`src/rtl/dmem_ctrl.sv`:
```
// dmem_ctrl: data-memory controller behind the core's memory stage.
//   Services one word load/store per instruction from a synchronous
//   single-port BRAM (1-cycle read latency) or a 16-byte MMIO window.
//   RAM loads stall the core for two cycles; all other accesses finish
//   in one cycle.
// Ports:
//   sys_clk, rst        clock, async active-high reset
//   req_read/req_write  load/store request (held by core while stall=1)
//   req_addr, req_wdata byte address, store data
//   rdata_o             load data, valid in the cycle stall=0
//   stall               combinational core freeze
//   addr_err            one-cycle registered pulse on an illegal access
//   bram_*              BRAM port (word address, write data, read data)
//   led_o, sw_i         LED register output, asynchronous switch inputs
module dmem_ctrl #(
    parameter int          ADDR_WIDTH = 14,
    parameter logic [31:0] MMIO_BASE  = 32'hFFFF_0000
) (
    input  logic                  sys_clk,
    input  logic                  rst,
    input  logic                  req_read,
    input  logic                  req_write,
    input  logic [31:0]           req_addr,
    input  logic [31:0]           req_wdata,
    output logic [31:0]           rdata_o,
    output logic                  stall,
    output logic                  addr_err,
    output logic                  bram_en,
    output logic                  bram_we,
    output logic [ADDR_WIDTH-1:0] bram_addr,
    output logic [31:0]           bram_wdata,
    input  logic [31:0]           bram_rdata,
    output logic [15:0]           led_o,
    input  logic [15:0]           sw_i
);

    typedef enum logic [1:0] {IDLE, RD_WAIT, RD_DONE} state_t;

    typedef struct packed {
        logic ram;
        logic mmio;
        logic aligned;
    } dec_t;

    state_t      state, state_nxt;
    dec_t        dec;
    logic [31:0] rdata_q;
    logic [31:0] scratch;
    logic [31:0] cycle_cnt;
    logic [15:0] led;
    logic [15:0] sw_meta, sw_sync;
    logic [31:0] mmio_rdata;

    logic dec_en, illegal, legal;
    logic ram_rd, ram_wr, mmio_rd, mmio_wr;

    assign bram_addr  = req_addr[ADDR_WIDTH+1:2];
    assign bram_wdata = req_wdata;
    assign led_o      = led;

    // Address decode
    always_comb begin
        dec.ram     = (req_addr[31:ADDR_WIDTH+2] == '0);
        dec.mmio    = (req_addr[31:4] == MMIO_BASE[31:4]);
        dec.aligned = (req_addr[1:0] == 2'b00);
    end

    // Requests are only decoded in IDLE: in RD_WAIT/RD_DONE the bus still
    // carries the load being serviced. Gating with rst makes stall, bram_en
    // and rdata_o fall immediately when reset hits with a request present.
    always_comb begin
        dec_en  = (state == IDLE) && !rst && (req_read || req_write);
        illegal = dec_en && (!dec.aligned || !(dec.ram || dec.mmio) ||
                             (req_read && req_write));
        legal   = dec_en && !illegal;
        ram_rd  = legal && req_read  && dec.ram;
        ram_wr  = legal && req_write && dec.ram;
        mmio_rd = legal && req_read  && dec.mmio;
        mmio_wr = legal && req_write && dec.mmio;
    end

    always_comb begin
        case (req_addr[3:2])
            2'd0:    mmio_rdata = {16'b0, led};
            2'd1:    mmio_rdata = {16'b0, sw_sync};
            2'd2:    mmio_rdata = cycle_cnt;
            default: mmio_rdata = scratch;
        endcase
    end

    // FSM state register
    always_ff @(posedge sys_clk or posedge rst) begin
        if (rst) state <= IDLE;
        else     state <= state_nxt;
    end

    // FSM next-state and outputs
    always_comb begin
        state_nxt = state;
        stall     = 1'b0;
        bram_en   = ram_rd || ram_wr;
        bram_we   = ram_wr;
        rdata_o   = '0;
        case (state)
            IDLE: begin
                if (ram_rd) begin
                    stall     = 1'b1;
                    state_nxt = RD_WAIT;
                end else if (mmio_rd) begin
                    rdata_o = mmio_rdata;
                end
            end
            RD_WAIT: begin
                stall     = 1'b1;
                state_nxt = RD_DONE;
            end
            RD_DONE: begin
                rdata_o   = rdata_q;
                state_nxt = IDLE;
            end
            default: state_nxt = IDLE;
        endcase
    end

    // Datapath registers
    always_ff @(posedge sys_clk or posedge rst) begin
        if (rst) begin
            rdata_q   <= '0;
            scratch   <= '0;
            cycle_cnt <= '0;
            led       <= '0;
            sw_meta   <= '0;
            sw_sync   <= '0;
            addr_err  <= 1'b0;
        end else begin
            cycle_cnt <= cycle_cnt + 32'd1;
            sw_meta   <= sw_i;
            sw_sync   <= sw_meta;
            addr_err  <= illegal;
            if (state == RD_WAIT) rdata_q <= bram_rdata;
            // Writes to read-only offsets (+4, +8) fall through silently.
            if (mmio_wr) begin
                case (req_addr[3:2])
                    2'd0:    led     <= req_wdata[15:0];
                    2'd3:    scratch <= req_wdata;
                    default: ;
                endcase
            end
        end
    end

endmodule

```
`config.mk`:
```
export PLATFORM = asap7
export DESIGN_NAME = dmem_ctrl
export DESIGN_NICKNAME = d
export VERILOG_FILES = /design/src/rtl/dmem_ctrl.sv
export SDC_FILE = /design/constraint.sdc
export NUM_CORES = 1
export LEC_CHECK = 0
export BUFFER_PORTS_ARGS = -buffer_cell BUFx3_ASAP7_75t_R
export CAP_MARGIN = 20
export CORE_ASPECT_RATIO = 0.5
export CORE_MARGIN = 1
export CORE_UTILIZATION = 55
export CORNER = WC
export CTS_CLUSTER_SIZE = 30
export DETAILED_ROUTE_END_ITERATION = 16
export HOLD_SLACK_MARGIN = 10.0
export PLACE_DENSITY_LB_ADDON = 0.05
export SYNTH_ARGS = -nofsm -noshare
export SYNTH_HDL_FRONTEND = slang
export SYNTH_SLANG_ARGS = --single-unit
```
`constraint.sdc`:
```
# times in ps, capacitances in fF
create_clock -name sys_clk -period 1510 [get_ports sys_clk]
set_input_delay 151 -clock sys_clk [delete_from_list [all_inputs] [get_ports sys_clk]]
set_output_delay 151 -clock sys_clk [all_outputs]
set_load 1 [all_outputs]
```
# == Yosys cells after proc, flatten, opt, wreduce, memory -nomap -nowiden ==
# Cells that the tools add are included.
# word_totals
reg_bits,147
output_inout_bits,98
wordCells,50
# classes
addsub,1
eq_ne,7
muxes,8
n_reduce_logical,26
# ops
cell,n
$pmux W32 S3,1
$mux W32,2
$pmux W32 S2,1
$add A32 B1 Y32 const B,1
$eq A28 B28 Y1 const B,1
$logic_not A16 Y1,1
$logic_and A1 B1 Y1,11
$eq A2 B2 Y1 const B,3
$logic_not A2 Y1,3
$logic_or A1 B1 Y1,5
$eq A2 B1 Y1 const B,2
$logic_not A1 Y1,4
$pmux W2 S2,1
$reduce_and A2 Y1,2
$mux W2,1
$ne A2 B2 Y1 const B,1
$pmux W1 S2,1
$mux W1,1

# == Longest topological paths before layout ==
# Gate-level depths: netlist (run 1).
# logic_depth
ltp_word,13
mapped_depth,8
mapped_depth_nobuf,5

# == Worst setup path before layout (run 1) ==
# Ideal clock, no wire load.
# synth_timing
path_type,input to output
from,input rst
to,output rdata_o[10]
arrival_ps,1215.6
required_time_ps,1359.0
setup_slack_ps,143.4
stages,5
n_path_buf,1
path_cell_list,INVx1 AND3x1 AND4x1 BUFx2 AO21x1
# synth_between
elab_chain_cells,11
elab_cells_between_ends,12
classes_between,mux (3); reduce/logical (9)
# synth_lines
item,line_no,text
start: declaration,20,"input logic rst,"
$logic_not A1 Y1 (no line) (*),--,
$logic_and A1 B1 Y1 (*) (2 in a row),72,dec_en = (state == IDLE) && !rst && (req_read || req_write);
$logic_and A1 B1 Y1,73,illegal = dec_en && (!dec.aligned || !(dec.ram || dec.mmio) ||
$logic_not A1 Y1,75,legal = dec_en && !illegal;
$logic_and A1 B1 Y1 (*),75,
$logic_and A1 B1 Y1 (*),"76, 78",
$logic_and A1 B1 Y1,78,mmio_rd = legal && req_read && dec.mmio;
$mux W32,109,end else if (mmio_rd) begin
$mux W32 (*),106,if (ram_rd) begin
$pmux W32 S2 (*),104,case (state)
end: declaration,25,"output logic [31:0] rdata_o,"
# Mark *: on every way between the ends. The rest lies on a longest branch, timed or not.

# == Worst setup path in the final report (run 1) ==
# layout_timing
from,input req_addr[12]
to,output rdata_o[30]
# layout_between
elab_chain_cells,13
elab_cells_between_ends,14
classes_between,eq/ne (1); mux (3); reduce/logical (10)
# layout_lines
item,line_no,text
start: declaration,23,"input logic [31:0] req_addr,"
$eq A28 B28 Y1 (*),64,dec.mmio = (req_addr[31:4] == MMIO_BASE[31:4]);
$logic_or A1 B1 Y1,73,
$logic_not A1 Y1,73,
$logic_or A1 B1 Y1 (2 in a row),73,
$logic_and A1 B1 Y1,73,
$logic_not A1 Y1,75,
$logic_and A1 B1 Y1,75,
$logic_and A1 B1 Y1,"76, 78",
$logic_and A1 B1 Y1,78,
$mux W32,109,
$mux W32 (*),106,
$pmux W32 S2 (*),104,
# Marks and branches as above.

==> impl_metrics.csv, run 1 <==
group,metric,value,unit
power_and_ir_drop,peakVddDrop,0.6218,mV
final_layout,multi_input_area,45.91,µm²
worst_setup_path,crit_path_end_kind,"primary output",
worst_setup_path,worst_path_max_delay_cell,"NOR2x1",
power_and_ir_drop,p_int,0.1227,mW
grt,grt_max_degree,65,
clock_network,cts_buffer_depth,2,
place,port_buffers,213,
floorplanning,core,194.7,µm²
yosys,ys_warn_count,1,
final_layout,final_common_cell,"BUFx3",
worst_setup_path,crit_fanout,52,
power_and_ir_drop,p_comb_share,12.1,%
place,gp_congestion,0.5714,
yosys,syn_inst,737,
detailed_routing,wl,2.440,mm
timing,hold_slack,24.54,ps
clock_network,clkLatencyLatePin,124,ps
clock_network,hold_buffers,0,
timing,fmaxAchievable,1.209,GHz
clock_network,cts_setup_buffers,0,
grt,first_global_vias,7483,
job,maxCapViolCount,0,
detailed_routing,viasPerCell,7.230,
yosys,synth_flop_cell,"DFFASRHQNx1",
detailed_routing,drt-initial-drc-count,183,
timing,tightest_slew,243.3,ps
worst_setup_path,critPathMaxStageDelay,113,ps
final_layout,diodes,0,
run_status,outcome,"completed",
power_and_ir_drop,power.leakage,1572,nW
timing,finalHoldViolCount,0,
worst_setup_path,cp_cell_sequence,"BUFx3 -> OR4x1 -> OR5x1 -> OR5x1 -> BUFx5 -> NOR2x1 -> AO21x1 -> BUFx3",
detailed_routing,wl_per_cell,2.186,µm
floorplanning,die_y,12.04,µm
detailed_routing,vias,8069,
yosys,ys_types,26,
timing,fin_tns_setup,0,ps
final_layout,mostFrequentLayoutCells,"BUFx3, DFFASRHQNx1, TIEHIx1",
floorplanning,ios,214,
power_and_ir_drop,p_clk_share,49.0,%
floorplanning,die-area,265.7,µm²
power_and_ir_drop,p_sw,0.04425,mW
place,post-dp-hpwl,1.772,mm
yosys,ys_ff_latch,147,
final_layout,fin_nets,1148,
timing,max_slew_margin,23.97,%
clock_network,cts.repair.resized,0,
grt,grt_first_pass_wirelength,3.844,mm
clock_network,path_clk_slew,23,ps
worst_setup_path,cp-start-kind,"input pin",
clock_network,htreeDepth,4,
grt,gr-total-overflow,0,
detailed_routing,ant_nets,0,
clock_network,numCtsBuffers,17,
worst_setup_path,critPathKind,"input pin to primary output",
grt,grtUsageTotal,11.24,%
timing,finalMaxSlewViolations,0,
power_and_ir_drop,power.share.sequential,38.9,%
final_layout,ff_latch_area,55.72,µm²
final_layout,drive_gt1_share,40.13,%
yosys,synthArstFlopShare,100.0,%
final_layout,area_growth,23.45,%
final_layout,final.fill_count,1014,
floorplanning,rows,36,
yosys,syn_avg_cell_area,0.1504,µm²
clock_network,clock-sinks,147,
detailed_routing,drtPass1Iterations,3,
timing,post-route-period-util,54.76,%
timing,setup-violations-final,0,
worst_setup_path,arrival,676,ps
clock_network,cts_tree,"built",
timing,layout_min_cycle_time,826.9,ps
power_and_ir_drop,power_density,1232,nW/µm²
timing,skew,7.990,ps
detailed_routing,drc,0,
timing,rsz0062_at_grt,"false",
yosys,ys_seq_area_share,50.29,%
worst_setup_path,required,1359,ps
yosys,netlist_area,110.8,µm²
clock_network,root_buffer,"BUFx4",
floorplanning,initial_utilization,56.90,%
worst_hold_path,hp-class,"input pin to flip-flop",
power_and_ir_drop,swShare,26.26,%
floorplanning,chipWidth,22.07,µm
-- layout make-up --
| type | instances | share of cell area, % |
|---|---|---|
| Clock buffer | 24 | 3.251 |
| Clock inverter | 7 | 0.4050 |
| Inverter | 48 | 1.577 |
| Multi-Input combinational cell | 449 | 33.56 |
| Sequential cell | 147 | 40.74 |
| Tap cell | 72 | 1.535 |
| Tie cell | 147 | 4.700 |
| Timing Repair Buffer | 222 | 14.23 |
-- synth_stat cells (3+ instances only) --
cell	count	area, µm²
DFFASRHQNx1	147	55.72
OR4x1	18	1.837
OA211x2	17	1.983
AND2x2	11	0.9623
AND4x1	3	0.3062
BUFx6f	3	0.4374
OA21x2	80	8.165
INVx1	48	2.100
OR2x2	35	3.062
BUFx3	4	0.3499
AO21x1	50	4.374
NOR2x1	37	3.237
XOR2x2	20	3.208
OR5x1	10	1.166
BUFx2	84	6.124
OAI21x1	89	10.38
NAND2x1	56	4.899
OR3x1	15	1.312
-- metal layers --
metal  wire (µm)  GRT usage, %  share of wire [%]  up-vias
M2           837         25.72                 34     4433
M6             0             0                  0        0
M4           278         3.602                 11      173
M1             -             -                  -     2875
M3          1165         21.72                 48      588
M7             0             0                  0        -
M5           158         4.518                6.5        0
-- path summary, 6_finish.rpt --
kind,cells past startpoint,slack (ps),start,to
max,8,683,req_addr[12],rdata_o[30]
min,1,25,sw_i[9],sw_meta[9]
max reg2reg,6,917,state[1],scratch[0]
min reg2reg,1,62,sw_meta[2],sw_sync[2]
max in group asynchronous,3,1259,rst,scratch[4]
min in group asynchronous,2,43,rst,led_o[9]
-- power by group through the flow --
stage | Sequential (mW) | Clock (mW) | Combinational (mW)
after floorplan | 0.0675 | 0 | 0.0115
after global placement | 0.0670 | 0 | 0.0202
after detailed placement | 0.0670 | 0 | 0.0203
after CTS | 0.0655 | 0.0835 | 0.0204
after global routing | 0.0655 | 0.0864 | 0.0215
final | 0.0655 | 0.0826 | 0.0204
-- critical path, delay by kind of cell --
family                 cells  cell delay (ps)
AND/OR/NAND/NOR            4              318
AO/OA/AOI/OAI              1               55
buffers and inverters      3              144
-- cells by family after synthesis --
| logic type | count (synthesis) | synth area share (%) |
|---|---|---|
| buf+inv | 140 | 8.237 |
| other cells | 1 | 0.03947 |
| xor+xnor | 21 | 3.039 |
| compound gates | 238 | 22.74 |
| flops | 147 | 50.29 |
| simple gates | 190 | 15.66 |
-- metrics by stage --
stage          cells  power, mW  worst slack (ps)  utilization (%)  instance area (µm²)
2_1_floorplan    883    0.07905             143.4                -                117.2
3_3_place_gp    1085    0.08717             693.4            67.68                131.8
3_5_place_dp    1085    0.08731             683.6            67.68                131.8
4_1_cts         1116     0.1694             683.5            70.25                136.8
5_1_grt         1116     0.1735             663.6            70.25                136.8
6_report        1116     0.1685             683.1            70.25                136.8
-- registers in the layout, summed over array words and instances (netlist names) --
name	flops
sw_meta	16
sw_sync	16
scratch	32
cycle_cnt	32
addr_err	1
led_o	16
rdata_q	32
state	2
(Power assumes the default switching activity.)
==> run 2, diff against run 1 <==
Clock period 1510 ps to 800 ps, I/O delays scaled along.
==> run 2 against run 1 <==
Clock skew rose by 0.11 ps. Core utilization grew 6.0 points. Power grew 92%. Worst setup slack worse by 530 ps. Largest cell class unchanged.
==> impl_metrics.csv, run 2 (synthesized netlist as in run 1, its figures left out) <==
group,metric,value,unit
clock_network,clock-sinks,147,
grt,first_global_vias,8407,
worst_setup_path,cp_cell_sequence,"INVx1 -> OR2x2 -> BUFx2 -> NOR2x1 -> AO21x1 -> BUFx3",
final_layout,reg_top3,"cycle_cnt: 32 flops, rdata_q: 32 flops, scratch: 32 flops",
detailed_routing,drc,0,
clock_network,cts_tree,"built",
timing,rsz0062_at_grt,"false",
worst_hold_path,hp-class,"input pin to flip-flop",
clock_network,path_clk_slew,24,ps
floorplanning,chipWidth,22.07,µm
worst_setup_path,reg2reg_from,"cycle_cnt[0]",
worst_hold_path,hold_start,"req_wdata[19]",
timing,finalMaxSlewViolations,0,
final_layout,diodes,0,
timing,layout_min_cycle_time,643.3,ps
floorplanning,die_y,12.04,µm
final_layout,area_growth,33.92,%
timing,setup-violations-final,0,
timing,fin_tns_setup,0,ps
detailed_routing,vias,8708,
timing,finalHoldViolCount,0,
floorplanning,ios,214,
detailed_routing,wl_per_cell,2.062,µm
timing,max_slew_margin,17.64,%
power_and_ir_drop,power_density,2184,nW/µm²
clock_network,root_buffer,"BUFx4",
place,port_buffers,213,
worst_setup_path,arrival,563,ps
detailed_routing,ant_nets,0,
worst_setup_path,cp-start-kind,"flip-flop",
power_and_ir_drop,power.leakage,1721,nW
timing,fmaxAchievable,1.555,GHz
detailed_routing,drtPass1Iterations,4,
detailed_routing,wl,2.637,mm
job,maxCapViolCount,0,
floorplanning,initial_utilization,56.90,%
worst_setup_path,crit_path_end_kind,"primary output",
worst_setup_path,worst_path_max_delay_cell,"OR2x2",
final_layout,mostFrequentLayoutCells,"BUFx3, BUFx2, DFFASRHQNx1, TIEHIx1, OAI21x1",
worst_hold_path,worstHoldEndpoint,"scratch[19]",
power_and_ir_drop,peakVddDrop,1.251,mV
clock_network,cts.repair.resized,0,
worst_hold_path,hold_depth,3,
worst_setup_path,crit_fanout,22,
floorplanning,rows,36,
place,post-dp-hpwl,1.763,mm
run_status,outcome,"completed",
grt,gr-total-overflow,0,
timing,tightest_slew,263.5,ps
worst_setup_path,critPathMaxStageDelay,115,ps
worst_setup_path,reg2reg_to,"cycle_cnt[31]",
grt,grt_max_degree,77,
clock_network,cts_buffer_depth,2,
clock_network,htreeDepth,4,
floorplanning,die-area,265.7,µm²
detailed_routing,drt-initial-drc-count,176,
clock_network,numCtsBuffers,17,
grt,grt_first_pass_wirelength,4.150,mm
grt,grtUsageTotal,12.10,%
worst_setup_path,required,720,ps
place,gp_congestion,0.5846,
clock_network,clkLatencyLatePin,124,ps
worst_setup_path,rr_worst_depth,5,
floorplanning,core,194.7,µm²
timing,skew,8.096,ps
final_layout,drive_gt1_share,48.22,%
detailed_routing,viasPerCell,6.808,
final_layout,fin_nets,1310,
final_layout,final_common_cell,"BUFx3",
final_layout,final_core_util,76.21,%
worst_setup_path,critPathKind,"flip-flop to primary output",
worst_setup_path,r2r_slack,225,ps
timing,post-route-period-util,80.41,%
==> run 2: cell count changes in the layout (fill, tap and decap cells not counted), sizes merged <==
cell | previous run | this run
INV | 55 | 59
BUF | 246 | 405
==> run 2: how the worst max path moves through the flow <==
| stage | startpoint | to | slack, ps | cells past startpoint |
|---|---|---|---|---|
| floorplan | rst | rdata_o[30] | 0.3 | 6 |
| CTS | state[0] | rdata_o[20] | 157 | 6 |
| global placement | req_addr[12] | scratch[8] | 210 | 7 |
| detailed placement | req_addr[12] | scratch[9] | 204 | 7 |
| global route | state[0] | rdata_o[20] | 129 | 6 |
| finish | state[0] | rdata_o[20] | 157 | 6 |
==> run 2: cell type report <==
| class | count | area (µm²) |
|---|---|---|
| sequential | 147 | 55.72 |
| fill | 965 | 46.34 |
| multi-input combinational | 449 | 45.91 |
| timing repair buffer | 384 | 31.20 |
| tie | 147 | 6.430 |
| clock buffer | 21 | 3.893 |
| inverter | 48 | 2.187 |
| tap | 72 | 2.100 |
| clock inverter | 11 | 0.9477 |
==> run 2: per-layer routing <==
metal / wire length [µm] / vias up / track usage, % / share of wire [%]
M3: 1304 / 646 / 24.58 / 49
M6: 0 / 0 / 0 / 0
M7: 0 / - / 0 / 0
M4: 291 / 182 / 3.397 / 11
M2: 864 / 4680 / 26.37 / 33
M1: - / 3200 / - / -
M5: 177 / 0 / 5.208 / 6.7
==> run 2: repair_timing <==
action	CTS	global route
setup buffers	0	0
hold buffers	118	42
hold endpoints to repair	146	42
==> run 2: worst max-delay path: cells and delay by family (launching register included) <==
family,cells,cell delay (ps)
DFF,1,93
buffers and inverters,3,159
and+or+nand+nor,2,144
AOI/OAI and AO/OA,1,38
==> run 2: power by group <==
| part | switching [mW] | internal [mW] |
|---|---|---|
| combinational | 0.0221 | 0.0250 |
| sequential | 0.000519 | 0.122 |
| clock | 0.0689 | 0.0834 |
==> run 2: metrics by stage <==
stage | std cells | setup slack (ps) | total power, mW | hold slack (ps) | area [µm²]
final | 1279 | 156.7 | 0.3241 | 17.47 | 148.4
after global routing | 1279 | 128.5 | 0.3344 | 9.934 | 148.4
after CTS | 1237 | 157.0 | 0.3217 | 10.01 | 145.3
after detailed placement | 1087 | 203.5 | 0.1634 | 67.66 | 131.9
after global placement | 1087 | 210.5 | 0.1632 | 67.25 | 131.9
after floorplan | 883 | 0.3343 | 0.1475 | 61.14 | 117.2
==> run 3, diff against run 2 <==
Settings changed: CORE_UTILIZATION 55 to 50.
Clock period 800 ps to 519 ps, I/O delays scaled along.
==> run 3 against run 2 <==
Via count rose by 7.7%. Critical endpoint is now rdata_o[30]. Cell area rose by 8.0%. The flow now finishes with violations (setup timing). Non-clock buffer count rose by 141. Sequential share of layout area fell by 2.8 points.
==> impl_metrics.csv, run 3 (synthesized netlist as in run 1, its figures left out) <==
group,metric,value,unit
worst_setup_path,crit_path_start,"state[0]",
worst_setup_path,crit_path_end_kind,"primary output",
clock_network,path_clk_slew,23,ps
final_layout,fin_cells,1424,
final_layout,diodes,0,
final_layout,final_common_cell,"BUFx2",
power_and_ir_drop,p_comb_share,15.4,%
detailed_routing,drc,0,
worst_setup_path,cp-start-kind,"flip-flop",
final_layout,mostFrequentLayoutCells,"BUFx2, BUFx3, DFFASRHQNx1, TIEHIx1, OAI21x1",
detailed_routing,wl,2.842,mm
worst_hold_path,hold_depth,4,
floorplanning,core,215.5,µm²
timing,finalMaxSlewViolations,0,
worst_setup_path,critical-path-top-delay-family,"compound AO/OA/AOI/OAI gates",
place,gp_congestion,0.5781,
worst_setup_path,arrival,492,ps
floorplanning,ios,214,
worst_setup_path,crit_fanout,16,
clock_network,numCtsBuffers,17,
timing,skew,8.002,ps
worst_setup_path,r2r_slack,-13,ps
detailed_routing,wl_m2,933,µm
worst_setup_path,reg2reg_from,"state[0]",
detailed_routing,wl_per_cell,1.996,µm
grt,gr-total-overflow,0,
power_and_ir_drop,p_int,0.3858,mW
detailed_routing,vias,9382,
timing,tightest_slew,250.5,ps
power_and_ir_drop,power_density,3288,nW/µm²
final_layout,final.fill_count,1093,
worst_hold_path,worstHoldEndpoint,"scratch[16]",
worst_setup_path,rr_worst_depth,10,
worst_setup_path,critical_path_buf_inv_count,2,
power_and_ir_drop,peakVddDrop,1.849,mV
power_and_ir_drop,power.share.sequential,36.0,%
detailed_routing,highest_layer,"M5",
final_layout,reg_top3,"cycle_cnt: 32 flops, rdata_q: 32 flops, scratch: 32 flops",
worst_setup_path,critPathMaxStageDelay,92,ps
final_layout,drive_gt1_share,53.71,%
detailed_routing,drt-initial-drc-count,121,
floorplanning,die_y,12.53,µm
grt,grt_first_pass_wirelength,4.360,mm
worst_setup_path,required,467,ps
timing,rsz0062_at_grt,"true",
clock_network,cts_buffer_depth,2,
timing,fmaxAchievable,1.837,GHz
timing,worst_slack,-25.24,ps
place,placed_cells,1125,
final_layout,fin_area,160.3,µm²
power_and_ir_drop,p_sw,0.1392,mW
worst_setup_path,critPathKind,"flip-flop to primary output",
timing,fin_tns_setup,-721.7,ps
place,post-dp-hpwl,1.898,mm
timing,finalHoldViolCount,0,
worst_hold_path,hp-class,"input pin to flip-flop",
detailed_routing,ant_nets,0,
place,dp_slack,-4.557,ps
floorplanning,die-area,288.8,µm²
detailed_routing,routed-wl-m4,321,µm
clock_network,root_buffer,"BUFx4",
final_layout,fin_nets,1451,
power_and_ir_drop,p_clk_share,48.6,%
clock_network,htreeDepth,4,
run_status,violations,"setup timing",
detailed_routing,wl_m3,1.418,mm
worst_setup_path,worst_path_max_delay_cell,"DFFASRHQNx1",
detailed_routing,drtPass1Iterations,4,
timing,post-route-period-util,104.9,%
clock_network,clkLatencyLatePin,126,ps
detailed_routing,viasPerCell,6.588,
power_and_ir_drop,swShare,26.41,%
worst_hold_path,hold_start,"req_wdata[16]",
worst_setup_path,reg2reg_to,"scratch[20]",
final_layout,ff_latch_area,55.72,µm²
timing,layout_min_cycle_time,544.2,ps
timing,max_slew_margin,21.71,%
place,port_buffers,213,
grt,grt_max_degree,57,
grt,grtUsageTotal,11.90,%
final_layout,multi_input_area,46.13,µm²
power_and_ir_drop,power.leakage,1968,nW
floorplanning,initial_utilization,51.41,%
clock_network,clock-sinks,147,
floorplanning,chipWidth,23.05,µm
floorplanning,rows,38,
run_status,outcome,"finished with violations",
final_layout,area_growth,44.64,%
worst_setup_path,cp_cell_sequence,"OA211x2 -> NAND3x2 -> OR3x1 -> NOR2x1 -> BUFx6f -> AO21x1 -> BUFx3",
clock_network,cts_tree,"built",
place,placed_area,135.0,µm²
grt,first_global_vias,8958,
timing,setup-violations-final,39,
job,maxCapViolCount,0,
## run 3: area by class of cell
| type | count | area share, % |
|---|---|---|
| flip-flops and latches | 147 | 34.77 |
| multi-input cells | 449 | 28.78 |
| repair buffers | 525 | 26.36 |
| tie cells | 147 | 4.012 |
| clock buffers | 27 | 3.056 |
| well taps | 76 | 1.383 |
| inverters | 48 | 1.365 |
| clock inverters | 5 | 0.2729 |
## run 3: per-layer routing
| layer | track usage (%) | vias up |
|---|---|---|
| M5 | 3.918 | 0 |
| M2 | 24.96 | 5073 |
| M7 | 0 | - |
| M4 | 3.890 | 173 |
| M1 | - | 3481 |
| M6 | 0 | 0 |
| M3 | 25.54 | 655 |
## run 3: worst max path at each step
stage / end / slack (ps) / cells after the start
floorplan: cycle_cnt[28] / -10 / 7
global placement: scratch[6] / 2 / 7
detailed placement: scratch[0] / -5 / 7
CTS: rdata_o[19] / -26 / 7
global route: rdata_o[21] / -47 / 7
finish: rdata_o[30] / -25 / 7
## run 3: worst reg2reg max path, stage delays in order, from the launching register on
cell	delay, ps
DFFASRHQNx1	87
OA211x2	53
NAND3x2	19
BUFx2	35
BUFx6f	25
BUFx2	33
OR4x1	68
BUFx3	75
OAI21x1	41
OA21x2	38
BUFx2	26
## run 3: what timing repair did
| item | 4_1_cts | 5_1_grt |
|---|---|---|
| pin swaps | 3 | 5 |
| hold buffers | 233 | 27 |
| setup buffers | 2 | 4 |
| hold endpoints to repair | 124 | 42 |
| cloned | 0 | 1 |
| resized for setup | 7 | 3 |
| setup endpoints to repair | 34 | 34 |
## run 3: power groups by stage
stage | Combinational, mW | Clock, mW | Sequential, mW
global placement | 0.0571 | 0 | 0.194
detailed placement | 0.0573 | 0 | 0.194
floorplan | 0.0319 | 0 | 0.194
global route | 0.0855 | 0.267 | 0.190
CTS | 0.0773 | 0.256 | 0.190
finish | 0.0811 | 0.256 | 0.190
## run 3: through the flow
stage	hold slack [ps]	total power, mW	utilization (%)
after floorplan	33.04	0.2262	-
after global placement	56.51	0.2513	62.63
after detailed placement	56.61	0.2516	62.63
after CTS	10.13	0.5237	73.22
after global routing	10.42	0.5426	74.37
final	16.89	0.5269	74.37
